$ cat config.mk
export PLATFORM = asap7
export DESIGN_NAME = posit_stream_accumulator
export DESIGN_NICKNAME = d
export VERILOG_FILES = /design/src/rtl/posit_stream_accumulator.sv
export SDC_FILE = /design/constraint.sdc
export NUM_CORES = 1
export LEC_CHECK = 0
export ABC_AREA = 0
export BUFFER_PORTS_ARGS = -buffer_cell BUFx2_ASAP7_75t_R
export CAP_MARGIN = 20
export CORE_MARGIN = 1.2
export CORE_UTILIZATION = 60
export CORNER = BC
export CTS_CLUSTER_DIAMETER = 40
export DETAILED_ROUTE_END_ITERATION = 10
export GPL_TIMING_DRIVEN = 0
export PLACE_DENSITY = 0.81
export SLEW_MARGIN = 20
export SYNTH_ARGS = -nofsm -noshare
export SYNTH_HDL_FRONTEND = slang
export SYNTH_SLANG_ARGS = --single-unit
$ cat constraint.sdc
# times in ps, capacitances in fF
create_clock -name clk -period 1906 [get_ports clk]
set_input_delay 190.6 -clock clk [delete_from_list [all_inputs] [get_ports clk]]
set_output_delay 190.6 -clock clk [all_outputs]
set_load 1 [all_outputs]
$ cat src/rtl/posit_stream_accumulator.sv
// Streaming posit summation engine: accumulates a packet of posit operands with
// round-to-nearest-even after every add and emits one result per packet.
module posit_stream_accumulator #(
  parameter int N     = 8,
  parameter int ES    = 0,
  parameter int CNT_W = 8
) (
  input  logic             clk,
  input  logic             rst_n,
  input  logic             clear,
  input  logic             in_valid,
  output logic             in_ready,
  input  logic [N-1:0]     in_data,
  input  logic             in_last,
  output logic             out_valid,
  input  logic             out_ready,
  output logic [N-1:0]     out_data,
  output logic [CNT_W-1:0] out_count,
  output logic             out_nar
);

  localparam int FW  = N;            // left-aligned fraction field
  localparam int SW  = FW + 4;       // hidden one + fraction + guard/round/sticky
  localparam int TW  = ES + SW;
  localparam int VW  = 2 + TW + N;
  localparam int BW  = N - 1;
  localparam int SCW = 12;
  localparam logic [N-1:0] NAR = {1'b1, {(N-1){1'b0}}};

  typedef enum logic {ACCUM, HOLD} state_t;

  function automatic void posit_decode(input  logic [N-1:0]           p,
                                       output logic                   sgn,
                                       output logic signed [SCW-1:0]  scale,
                                       output logic [FW-1:0]          frac);
    logic [N-1:0]           mag;
    logic                   r0;
    logic                   run;
    int                     m;
    logic [63:0]            t;
    logic signed [SCW-1:0]  k;
    logic signed [SCW-1:0]  e;
    mag = p[N-1] ? -p : p;
    r0  = mag[N-2];
    run = 1'b1;
    m   = 0;
    for (int i = N - 2; i >= 0; i--) begin
      if (run && (mag[i] == r0)) m = m + 1;
      else run = 1'b0;
    end
    k = r0 ? SCW'(m - 1) : -SCW'(m);
    // drop sign, regime run and its terminator; exponent then fraction remain at the top
    t = {mag, {(64-N){1'b0}}} << (m + 2);
    e = (ES == 0) ? '0 : SCW'(t >> (64 - ES));
    sgn   = p[N-1];
    scale = (k <<< ES) + e;
    frac  = FW'((t << ES) >> (64 - FW));
  endfunction

  function automatic logic [N-1:0] posit_encode(input logic                  sgn,
                                                input logic signed [SCW-1:0] scale,
                                                input logic [SW-1:0]         frac);
    logic signed [SCW-1:0] k;
    logic signed [SCW-1:0] e;
    logic [TW-1:0]         tail;
    logic [VW-1:0]         v;
    logic [BW-1:0]         body;
    logic                  g;
    logic                  st;
    k = scale >>> ES;
    e = scale - (k <<< ES);
    v = '0;
    g = 1'b0;
    st = 1'b0;
    tail = '0;
    if (k >= SCW'(N - 2)) begin
      body = '1;
    end else if (k <= -SCW'(N - 1)) begin
      body = BW'(1);
    end else begin
      tail = (TW'(e) << SW) | TW'(frac);
      // regime built by shifting a 2-bit seed: sign-fill for runs of ones, zero-fill for zeros
      if (!k[SCW-1]) v = VW'($signed({2'b10, tail, {N{1'b0}}}) >>> k);
      else           v = {2'b01, tail, {N{1'b0}}} >> (-k - SCW'(1));
      body = v[VW-1 -: BW];
      g    = v[VW-N];
      st   = |v[VW-N-1:0];
      if (g && (st || body[0])) body = body + BW'(1);
    end
    return sgn ? -{1'b0, body} : {1'b0, body};
  endfunction

  function automatic logic [N-1:0] posit_add(input logic [N-1:0] a, input logic [N-1:0] b);
    logic                  sa, sb, sx, sy;
    logic signed [SCW-1:0] ea, eb, ex, ey;
    logic [FW-1:0]         fa, fb, fx, fy;
    logic [SW-1:0]         mx, my, ya;
    logic [SW:0]           sum, norm;
    int                    d, lead;
    logic [N-1:0]          res;
    posit_decode(a, sa, ea, fa);
    posit_decode(b, sb, eb, fb);
    if ((ea > eb) || ((ea == eb) && (fa >= fb))) begin
      sx = sa; ex = ea; fx = fa; sy = sb; ey = eb; fy = fb;
    end else begin
      sx = sb; ex = eb; fx = fb; sy = sa; ey = ea; fy = fa;
    end
    mx = {1'b1, fx, 3'b000};
    my = {1'b1, fy, 3'b000};
    d  = int'(ex - ey);
    if (d >= SW) ya = SW'(1);
    else         ya = (my >> d) | SW'(|(my & ((SW'(1) << d) - SW'(1))));
    sum  = (sx == sy) ? ({1'b0, mx} + {1'b0, ya}) : ({1'b0, mx} - {1'b0, ya});
    lead = 0;
    for (int i = 0; i <= SW; i++) begin
      if (sum[i]) lead = i;
    end
    norm = sum << (SW - lead);
    if ((a == NAR) || (b == NAR))                        res = NAR;
    else if (a == '0)                                    res = b;
    else if (b == '0)                                    res = a;
    else if ((sx != sy) && (ex == ey) && (fx == fy))     res = '0;
    else res = posit_encode(sx, ex + SCW'(lead - (SW - 1)), SW'(norm));
    return res;
  endfunction

  state_t             state_q, state_d;
  logic               s1_valid_q, s1_valid_d;
  logic [N-1:0]       s1_data_q, s1_data_d;
  logic               s1_last_q, s1_last_d;
  logic [N-1:0]       acc_q, acc_d;
  logic [CNT_W-1:0]   cnt_q, cnt_d;
  logic               sticky_q, sticky_d;
  logic               out_valid_q, out_valid_d;
  logic [N-1:0]       out_data_q, out_data_d;
  logic [CNT_W-1:0]   out_count_q, out_count_d;
  logic               out_nar_q, out_nar_d;
  logic [N-1:0]       add_res;
  logic [CNT_W-1:0]   cnt_inc;
  logic               s1_nar;
  logic               xfer;

  assign in_ready = (state_q == ACCUM) & ~(s1_valid_q & s1_last_q) & ~clear & rst_n;
  assign xfer     = in_valid & in_ready;
  assign add_res  = posit_add(acc_q, s1_data_q);
  assign cnt_inc  = (cnt_q == '1) ? cnt_q : cnt_q + CNT_W'(1);
  assign s1_nar   = (s1_data_q == NAR);

  always_comb begin
    state_d     = state_q;
    s1_valid_d  = xfer;
    s1_data_d   = s1_data_q;
    s1_last_d   = s1_last_q;
    acc_d       = acc_q;
    cnt_d       = cnt_q;
    sticky_d    = sticky_q;
    out_valid_d = out_valid_q;
    out_data_d  = out_data_q;
    out_count_d = out_count_q;
    out_nar_d   = out_nar_q;
    if (xfer) begin
      s1_data_d = in_data;
      s1_last_d = in_last;
    end
    // stage 2: accumulate, or close the packet on its last beat
    if (s1_valid_q) begin
      if (s1_last_q) begin
        out_data_d  = add_res;
        out_count_d = cnt_inc;
        out_nar_d   = sticky_q | s1_nar;
        out_valid_d = 1'b1;
        state_d     = HOLD;
        acc_d       = '0;
        cnt_d       = '0;
        sticky_d    = 1'b0;
      end else begin
        acc_d    = add_res;
        cnt_d    = cnt_inc;
        sticky_d = sticky_q | s1_nar;
      end
    end
    if ((state_q == HOLD) && out_valid_q && out_ready) begin
      out_valid_d = 1'b0;
      state_d     = ACCUM;
    end
    if (clear) begin
      s1_valid_d  = 1'b0;
      acc_d       = '0;
      cnt_d       = '0;
      sticky_d    = 1'b0;
      out_valid_d = 1'b0;
      state_d     = ACCUM;
    end
  end

  always_ff @(posedge clk) begin
    if (!rst_n) begin
      state_q     <= ACCUM;
      s1_valid_q  <= 1'b0;
      acc_q       <= '0;
      cnt_q       <= '0;
      sticky_q    <= 1'b0;
      out_valid_q <= 1'b0;
      out_data_q  <= '0;
      out_count_q <= '0;
      out_nar_q   <= 1'b0;
    end else begin
      state_q     <= state_d;
      s1_valid_q  <= s1_valid_d;
      acc_q       <= acc_d;
      cnt_q       <= cnt_d;
      sticky_q    <= sticky_d;
      out_valid_q <= out_valid_d;
      out_data_q  <= out_data_d;
      out_count_q <= out_count_d;
      out_nar_q   <= out_nar_d;
    end
    s1_data_q <= s1_data_d;
    s1_last_q <= s1_last_d;
  end

  assign out_valid = out_valid_q;
  assign out_data  = out_data_q;
  assign out_count = out_count_q;
  assign out_nar   = out_nar_q;

endmodule

==> results of run 1 <==
## worst max path at each step
stage | end | slack [ps] | depth (start not counted)
floorplan | acc_q[6] | 888 | 40
global placement | acc_q[6] | 808 | 38
detailed placement | acc_q[6] | 804 | 38
CTS | acc_q[6] | 806 | 38
global route | acc_q[6] | 763 | 38
finish | acc_q[6] | 791 | 38
## layer usage
| layer | vias to the layer above | GRT usage [%] |
|---|---|---|
| M6 | 0 | 0 |
| M3 | 737 | 24.51 |
| M1 | 4211 | - |
| M4 | 52 | 1.877 |
| M7 | - | 0 |
| M5 | 0 | 0.8532 |
| M2 | 5989 | 28.72 |
## synthesized netlist by cell type (12+ instances only)
master    count  area (um2)
AO21x1      101       8.835
NOR2x1       39       3.412
AND3x1       60       5.249
AO32x1       21       2.449
XNOR2x2      45       7.217
BUFx3        14       1.225
NOR3x1       13       2.085
OR4x1        17       1.735
NAND2x1      72       6.299
AND4x1       21       2.143
AOI21x1      35       4.082
AND2x2       90       7.873
BUFx2        34       2.479
OAI21x1      40       4.666
DFFHQNx1     45       13.12
AO221x1      27       3.937
AOI22x1      15       2.187
AOI211x1     15       2.624
AO22x1       12       1.575
OA21x2       50       5.103
OR3x1        53       4.636
OR2x2        36       3.149
OA211x2      54       6.299
INVx1        58       2.537
AO211x2      15       3.499
## tightest hold or removal path: cells and delay by family, from the launching register on
family	cells	cell delay [ps]
DFF	1	41
and+or+nand+nor	1	12
AOI/OAI and AO/OA	1	7
## cells by family (layout without fill, tap and decap cells)
kind of cell / Yosys count / count (layout) / share of synthesized area, %
DFF: 45 / 45 / 10.36
xor gates and xnor gates: 54 / 54 / 6.847
AOI/OAI and AO/OA: 439 / 439 / 43.21
adders and majority gates: 7 / 7 / 0.7825
buffers and inverters: 119 / 158 / 6.214
and+or+nand+nor: 432 / 432 / 32.59
## cell type report
cell class / count / area [um2]
Buffer: 60 / 5.278
Timing Repair Buffer: 31 / 2.260
Multi-Input combinational cell: 932 / 105.7
Fill cell: 1187 / 74.27
Sequential cell: 45 / 13.12
Tap cell: 106 / 3.091
Clock inverter: 3 / 0.2624
Clock buffer: 5 / 0.5103
Inverter: 59 / 2.595
## sequential cells by signal (all words and copies together), names as in the netlist
register / cells
acc_q: 8
cnt_q: 8
out_count: 8
out_data: 8
s1_data_q: 8
out_nar: 1
out_valid: 1
s1_last_q: 1
s1_valid_q: 1
sticky_q: 1
## stage by stage
step	setup WS [ps]	std cells
final	791.2	1241
after detailed placement	804.0	1233
after CTS	806.4	1241
after floorplan	888.4	1096
after global routing	763.0	1241
after global placement	808.0	1233
==> flow_metrics.py, run 1 <==
metrics = {
    "floorplanning": {
        "die_height_um": 16.93,
        "core_area_um2": 207.1,
        "fp.dieArea_um2": 286.7,
        "io_pins": 33,
        "die_w_um": 16.93,
        "start_util_pct": 61.18,
        "fp-row-count": 53,
    },
    "worst_setup_path": {
        "cp-startpoint": "acc_q[0]",
        "critPathBufInv": 5,
        "path_delay_family": "compound AO/OA/AOI/OAI gates",
        "crit_top_cell": "AO32x1",
        "worstSetupPathType": "reg -> reg",
        "slowest_stage": "FAx1",
        "worst_path_largest_cell_delay_ps": 59,
        "rr_worst_depth": 38,
        "path_max_fanout": 10,
        "setup.worst_path.end_class": "flop",
        "rrSetupSlack_ps": 791,
        "crit_required_ps": 1950,
        "reg2reg_to": "acc_q[6]",
        "crit_arrival_ps": 1158,
        "timing.rr.start": "acc_q[0]",
        "start_kind": "flop",
    },
    "finish": {
        "area_growth_pct": 4.833,
        "fin_area_um2": 132.8,
        "fin_util_pct": 64.14,
        "antenna_cells": 0,
        "final_common_cell": "AO21x1",
        "final_nets": 1149,
        "final_cell_mix": "AO21x1 (101), AND2x2 (90), NAND2x1 (72)",
        "drive_gt1_share_pct": 40.70,
    },
    "timing": {
        "drv_slew": 0,
        "finalHoldViolations": 0,
        "slew_headroom_pct": 78.13,
        "min_period_over_period_pct": 58.49,
        "rsz0062_at_grt": "no",
        "tns_ps": 0,
        "holdWs_ps": 46.22,
        "finalSetupViolations": 0,
        "fin_skew_ps": 2.518,
        "period_needed_ps": 1115,
        "tightest_slew_ps": 70.00,
        "max_freq_mhz": 897.0,
    },
    "clock_tree": {
        "insertion_delay_ps": 44,
        "hold_buffers": 0,
        "clockBufferDepth": 2,
        "cts_buffers": 5,
        "cts_tree": "built",
        "clk_pin_slew_ps": 22,
        "cts_setup_buffers": 0,
        "cts_root_buffer": "BUFx4",
        "cts.sinks": 45,
        "cts.htree.levels": 2,
        "ctsResizeCount": 0,
    },
    "global_routing": {
        "grt_max_degree": 16,
        "grt_pass1_vias": 9553,
        "grt_usage_pct": 11.66,
        "grt_first_pass_wirelength_mm": 4.555,
        "overflow": 0,
    },
    "routing": {
        "wl_m2_mm": 1.064,
        "drtIter0Drc": 319,
        "dr_wl_m4_um": 327,
        "vias": 10990,
        "drc_errors": 0,
        "wl_m3_mm": 1.438,
        "drt_wl_total_mm": 2.865,
        "ant_nets": 0,
        "avgRoutedWirePerCell_um": 2.309,
        "viasPerCell": 8.855,
        "firstDrtPassIters": 4,
        "top_layer": "M5",
    },
    "flow_run": {
        "drv_cap": 0,
    },
    "logic_synthesis": {
        "yosysSeqAreaShare_pct": 10.36,
        "yosys.cell_types.count": 51,
        "synth.ff_latch_count": 45,
        "yosys_most_used_dff": "DFFHQNx1",
        "syn_nets": 1111,
        "synthCells": 1096,
        "yosys_warnings": 1,
        "syn_avg_cell_area_um2": 0.1156,
        "netlist_area_um2": 126.7,
        "synthArstFlopShare_pct": 0,
    },
    "placed_design": {
        "port_buffers": 31,
        "post-dp-hpwl_mm": 2.307,
        "routabilityCongestion": 0.5814,
        "place_area_um2": 132.1,
    },
    "min_path": {
        "holdPathStages": 2,
        "min_from": "sticky_q",
        "min_to": "sticky_q",
        "hold_path_class": "reg -> reg",
    },
    "status": {
        "status": "completed",
    },
}
Power of run 1 is not shown: default switching activity piles up to over one toggle a cycle in this logic, so the estimate is an artifact.
==> inputs of run 2 (changes only) <==
Settings changed: ABC_AREA 0 to 1, CORE_UTILIZATION 60 to 58.
Clock period 1906 ps to 901 ps, I/O delays scaled along.
==> flow_metrics.py, run 2 <==
metrics = {
    "status": {
        "status": "finished with violations",
        "violations": "setup timing",
    },
    "placed_design": {
        "port_buffers": 31,
        "placed_cells": 1497,
        "routabilityCongestion": 0.5729,
        "post-dp-hpwl_mm": 2.235,
    },
    "logic_synthesis": {
        "synth-simple-area-share_pct": 43.20,
        "syn_avg_cell_area_um2": 0.1036,
        "synth_top_area_cell": "NAND2x1",
        "synth_comb_area_leader": "simple AND/OR/NAND/NOR gates",
        "synth.ff_latch_count": 45,
        "synth-compound-area-share_pct": 32.94,
        "yosysSeqAreaShare_pct": 9.368,
        "synth_fa_ha_area_share_pct": 0.2394,
        "yosysTopAreaCellShare_pct": 14.18,
        "synth.area.top_cells": "NAND2x1 (14%), NOR2x1 (13%), OAI21x1 (12%), AOI21x1 (12%), DFFHQNx1 (9.4%)",
        "yosys_most_used_dff": "DFFHQNx1",
        "yosys.cell_types.count": 38,
        "synth_xor_area_share_pct": 5.610,
        "ys_top_cells_by_count": "NAND2x1 (227), NOR2x1 (204), INVx1 (186), OAI21x1 (148), AOI21x1 (139)",
        "synthCells": 1352,
        "syn_nets": 1367,
        "yosys_warnings": 1,
        "post-synth-top-count-cell": "NAND2x1",
        "synthArstFlopShare_pct": 0,
        "netlist_area_um2": 140.1,
    },
    "clock_tree": {
        "clockBufferDepth": 2,
        "hold_buffers": 0,
        "insertion_delay_ps": 44,
        "cts.sinks": 45,
        "clk_pin_slew_ps": 19,
        "cts_root_buffer": "BUFx4",
        "cts_buffers": 5,
        "cts_tree": "built",
        "cts.htree.levels": 2,
    },
    "timing": {
        "drv_slew": 0,
        "setup_slack_ps": -120.8,
        "period_needed_ps": 1022,
        "tns_ps": -1551,
        "finalSetupViolations": 14,
        "slew_headroom_pct": 73.04,
        "min_period_over_period_pct": 113.4,
        "holdWs_ps": 46.09,
        "max_freq_mhz": 978.7,
        "tightest_slew_ps": 86.28,
        "rsz0062_at_grt": "yes",
        "finalHoldViolations": 0,
        "fin_skew_ps": 2.954,
    },
    "worst_setup_path": {
        "crit_required_ps": 932,
        "crit_arrival_ps": 1053,
        "rrSetupSlack_ps": -121,
        "setup.worst_path.end_class": "flop",
        "worst_path_largest_cell_delay_ps": 49,
        "path_max_fanout": 6,
        "rr_worst_depth": 60,
        "crit_top_cell": "OAI21x1",
        "slowest_stage": "DFFHQNx2",
        "timing.rr.start": "s1_data_q[0]",
        "reg2reg_to": "acc_q[4]",
        "path_delay_family": "simple AND/OR/NAND/NOR gates",
        "start_kind": "flop",
        "critPathBufInv": 10,
        "cp.depth": 60,
        "worstSetupPathType": "reg -> reg",
    },
    "global_routing": {
        "grt_max_degree": 15,
        "overflow": 0,
        "grt_pass1_vias": 10940,
        "grt_first_pass_wirelength_mm": 4.888,
        "grt_usage_pct": 11.04,
    },
    "routing": {
        "drt_wl_total_mm": 3.197,
        "firstDrtPassIters": 4,
        "avgRoutedWirePerCell_um": 1.852,
        "drtIter0Drc": 174,
        "ant_nets": 0,
        "vias": 12110,
        "viasPerCell": 7.018,
        "drc_errors": 0,
    },
    "min_path": {
        "min_to": "out_data[5]",
        "hold_path_class": "reg -> reg",
        "min_from": "out_data[5]",
        "holdPathStages": 2,
    },
    "floorplanning": {
        "start_util_pct": 58.73,
        "fp.dieArea_um2": 321.8,
        "die_height_um": 17.94,
        "core_area_um2": 238.5,
        "fp-row-count": 57,
        "io_pins": 33,
        "die_w_um": 17.94,
    },
    "finish": {
        "antenna_cells": 0,
        "final_nets": 1626,
        "multi_input_comb_area_um2": 119.7,
        "final_cell_mix": "BUFx3 (199), NAND2x1 (188), NOR2x1 (183)",
        "final_cell_count_no_fill": 1726,
        "fillCellCount": 1066,
        "regArea_um2": 13.15,
        "final_common_cell": "BUFx3",
        "drive_gt1_share_pct": 36.04,
        "area_growth_pct": 23.49,
    },
    "flow_run": {
        "drv_cap": 0,
    },
}
## run 2: stage by stage
step | area [um2] | setup WS [ps] | util [%]
after floorplan | 141.2 | -189.1 | -
after global placement | 146.8 | -276.3 | 61.54
after detailed placement | 146.8 | -293.0 | 61.54
after CTS | 164.0 | -100.4 | 68.74
after global routing | 173.0 | -148.1 | 72.52
final | 173.0 | -120.8 | 72.52
## run 2: worst max path at each step
stage	start	to	slack [ps]
floorplan	acc_q[0]	out_data[3]	-189
global placement	acc_q[0]	acc_q[4]	-276
detailed placement	s1_data_q[0]	acc_q[4]	-293
CTS	s1_data_q[0]	acc_q[5]	-100
global route	s1_data_q[0]	acc_q[4]	-148
finish	s1_data_q[0]	acc_q[4]	-121
## run 2: cells by family after synthesis
| kind of cell | after synthesis |
|---|---|
| simple gates | 612 |
| compound gates | 407 |
| buf+inv | 237 |
| xor+xnor | 49 |
| flops | 45 |
| fa+ha+maj | 2 |
## run 2: cell type report
cell class / count / area share [%]
Clock inverter: 1 / 0.05900
Multi-Input combinational cell: 1072 / 69.23
Clock buffer: 7 / 0.4973
Inverter: 201 / 5.479
Buffer: 36 / 2.031
Tap cell: 114 / 1.922
Timing Repair Buffer: 250 / 13.18
Sequential cell: 45 / 7.603
## run 2: worst reg2reg max path: cells and delay by family, from the launching register on
family          cells  stage delay (ps)
simple gates       26              352
compound gates     17              261
xor+xnor            7              208
buf+inv            10              140
flops               1               49
## run 2: repair_timing
item | in CTS | in global routing
gates resized for setup | 71 | 34
gates cloned | 4 | 2
setup endpoints to repair | 14 | 14
setup buffers | 135 | 80
pin swaps | 123 | 95
## run 2: layer usage
metal	up-vias	global-route usage, %	routed length [um]	part of all wire (%)
M3	616	25.94	1800	56
M6	0	0	0	0
M7	-	0	0	0
M1	4880	-	-	-
M2	6564	24.56	1107	35
M4	53	0.8466	247	7.7
M5	0	1.128	42	1.3
Power of run 2 is left out for the same reason.
==> inputs of run 3 (changes only) <==
Settings changed: CORE_UTILIZATION 58 to 60, PLACE_DENSITY 0.81 to 0.8.
Clock period 901 ps to 1280 ps, I/O delays scaled along.
==> flow_metrics.py, run 3 (same netlist as run 2, synthesis figures left out) <==
metrics = {
    "finish": {
        "antenna_cells": 0,
        "fillCellCount": 1309,
        "drive_gt1_share_pct": 19.48,
        "fin_util_pct": 63.65,
        "final_cell_count_no_fill": 1503,
        "final_cell_mix": "NAND2x1 (227), NOR2x1 (204), INVx1 (186)",
        "final_nets": 1405,
        "final_common_cell": "NAND2x1",
        "area_growth_pct": 4.632,
    },
    "timing": {
        "rsz0062_at_grt": "no",
        "min_period_over_period_pct": 95.23,
        "finalSetupViolations": 0,
        "drv_slew": 0,
        "max_freq_mhz": 820.4,
        "fin_skew_ps": 3.061,
        "slew_headroom_pct": 70.23,
        "period_needed_ps": 1219,
        "finalHoldViolations": 0,
        "tightest_slew_ps": 95.25,
        "tns_ps": 0,
    },
    "clock_tree": {
        "cts_tree": "built",
        "cts_buffers": 5,
        "cts_setup_buffers": 0,
        "insertion_delay_ps": 43,
        "cts.htree.levels": 2,
        "hold_buffers": 0,
        "clk_pin_slew_ps": 18,
        "cts.sinks": 45,
        "cts_root_buffer": "BUFx4",
        "clockBufferDepth": 2,
        "ctsResizeCount": 0,
    },
    "global_routing": {
        "grt_first_pass_wirelength_mm": 4.368,
        "grt_pass1_vias": 9897,
        "grt_usage_pct": 9.829,
        "overflow": 0,
        "grt_max_degree": 15,
    },
    "worst_setup_path": {
        "setup.worst_path.end_class": "flop",
        "worst_path_largest_cell_delay_ps": 58,
        "path_delay_family": "simple AND/OR/NAND/NOR gates",
        "path_max_fanout": 10,
        "start_kind": "flop",
        "timing.rr.start": "acc_q[0]",
        "slowest_stage": "DFFHQNx1",
        "worstSetupPathType": "reg -> reg",
        "critPathBufInv": 7,
        "cp-startpoint": "acc_q[0]",
        "crit_arrival_ps": 1250,
        "crit_top_cell": "AOI21x1",
        "crit_required_ps": 1311,
    },
    "floorplanning": {
        "die_height_um": 17.68,
        "fp-row-count": 56,
        "start_util_pct": 60.83,
        "io_pins": 33,
        "fp.dieArea_um2": 312.5,
        "core_area_um2": 230.2,
        "die_w_um": 17.68,
    },
    "routing": {
        "drtIter0Drc": 189,
        "drc_errors": 0,
        "firstDrtPassIters": 4,
        "drt_wl_total_mm": 2.531,
        "avgRoutedWirePerCell_um": 1.684,
        "wl_m2_um": 989,
        "wl_m3_mm": 1.347,
        "viasPerCell": 7.050,
        "dr_wl_m4_um": 168,
        "vias": 10600,
        "ant_nets": 0,
    },
    "placed_design": {
        "routabilityCongestion": 0.6019,
        "port_buffers": 31,
        "placed_cells": 1495,
        "post-dp-hpwl_mm": 2.217,
    },
    "min_path": {
        "min_from": "out_data[6]",
        "hold_path_class": "reg -> reg",
    },
    "flow_run": {
        "drv_cap": 0,
    },
    "status": {
        "status": "completed",
    },
}
-- run 3: cell count changes in the layout (fill, tap and decap cells not counted), moves of 4 or more --
cell	delta
BUFx3	-192
NAND2x2	-40
NAND2x1	+39
BUFx6f	-28
NOR2x2	-22
NOR2x1	+21
INVx1	+19
INVx2	-16
NAND3x1	+6
NAND3x2	-6
BUFx2	+4
-- run 3: tightest hold or removal path: stages (launching register included) --
cell,delay [ps]
DFFHQNx1,38
AO21x1,15
AOI21x1,5
-- run 3: metal layers --
layer / vias up / share of wire [%] / global-route usage (%)
M7: - / 0 / 0
M6: 0 / 0 / 0
M5: 0 / 1.0 / 0.9782
M4: 31 / 6.6 / 0.9079
M3: 384 / 53 / 21.71
M2: 5737 / 39 / 23.27
M1: 4444 / - / -
-- run 3: final cells by class --
type / instances / area [um2] / share of cell area (%)
Buffer: 36 / 2.989 / 2.039
Clock buffer: 7 / 0.8602 / 0.5869
Clock inverter: 1 / 0.1021 / 0.06964
Inverter: 201 / 9.113 / 6.218
Multi-Input combinational cell: 1070 / 114.8 / 78.36
Sequential cell: 45 / 13.12 / 8.953
Tap cell: 112 / 3.266 / 2.228
Timing Repair Buffer: 31 / 2.260 / 1.542
-- run 3: path summary, 6_finish.rpt --
kind	cells past startpoint	slack (ps)	to
hold reg to reg	2	46	out_data[6]
hold / removal	2	46	out_data[6]
setup reg to reg	55	61	acc_q[3]
setup / recovery	55	61	acc_q[3]
-- run 3: metrics by stage --
stage	hold slack [ps]	setup slack, ps	instance area [um2]
after floorplan	44.03	176.1	140.1
after detailed placement	45.89	75.20	145.6
after global routing	48.20	13.19	146.6
final	45.68	61.09	146.6
after global placement	45.05	88.45	145.6
after CTS	46.04	74.19	146.6
Power of run 3 is left out for the same reason.
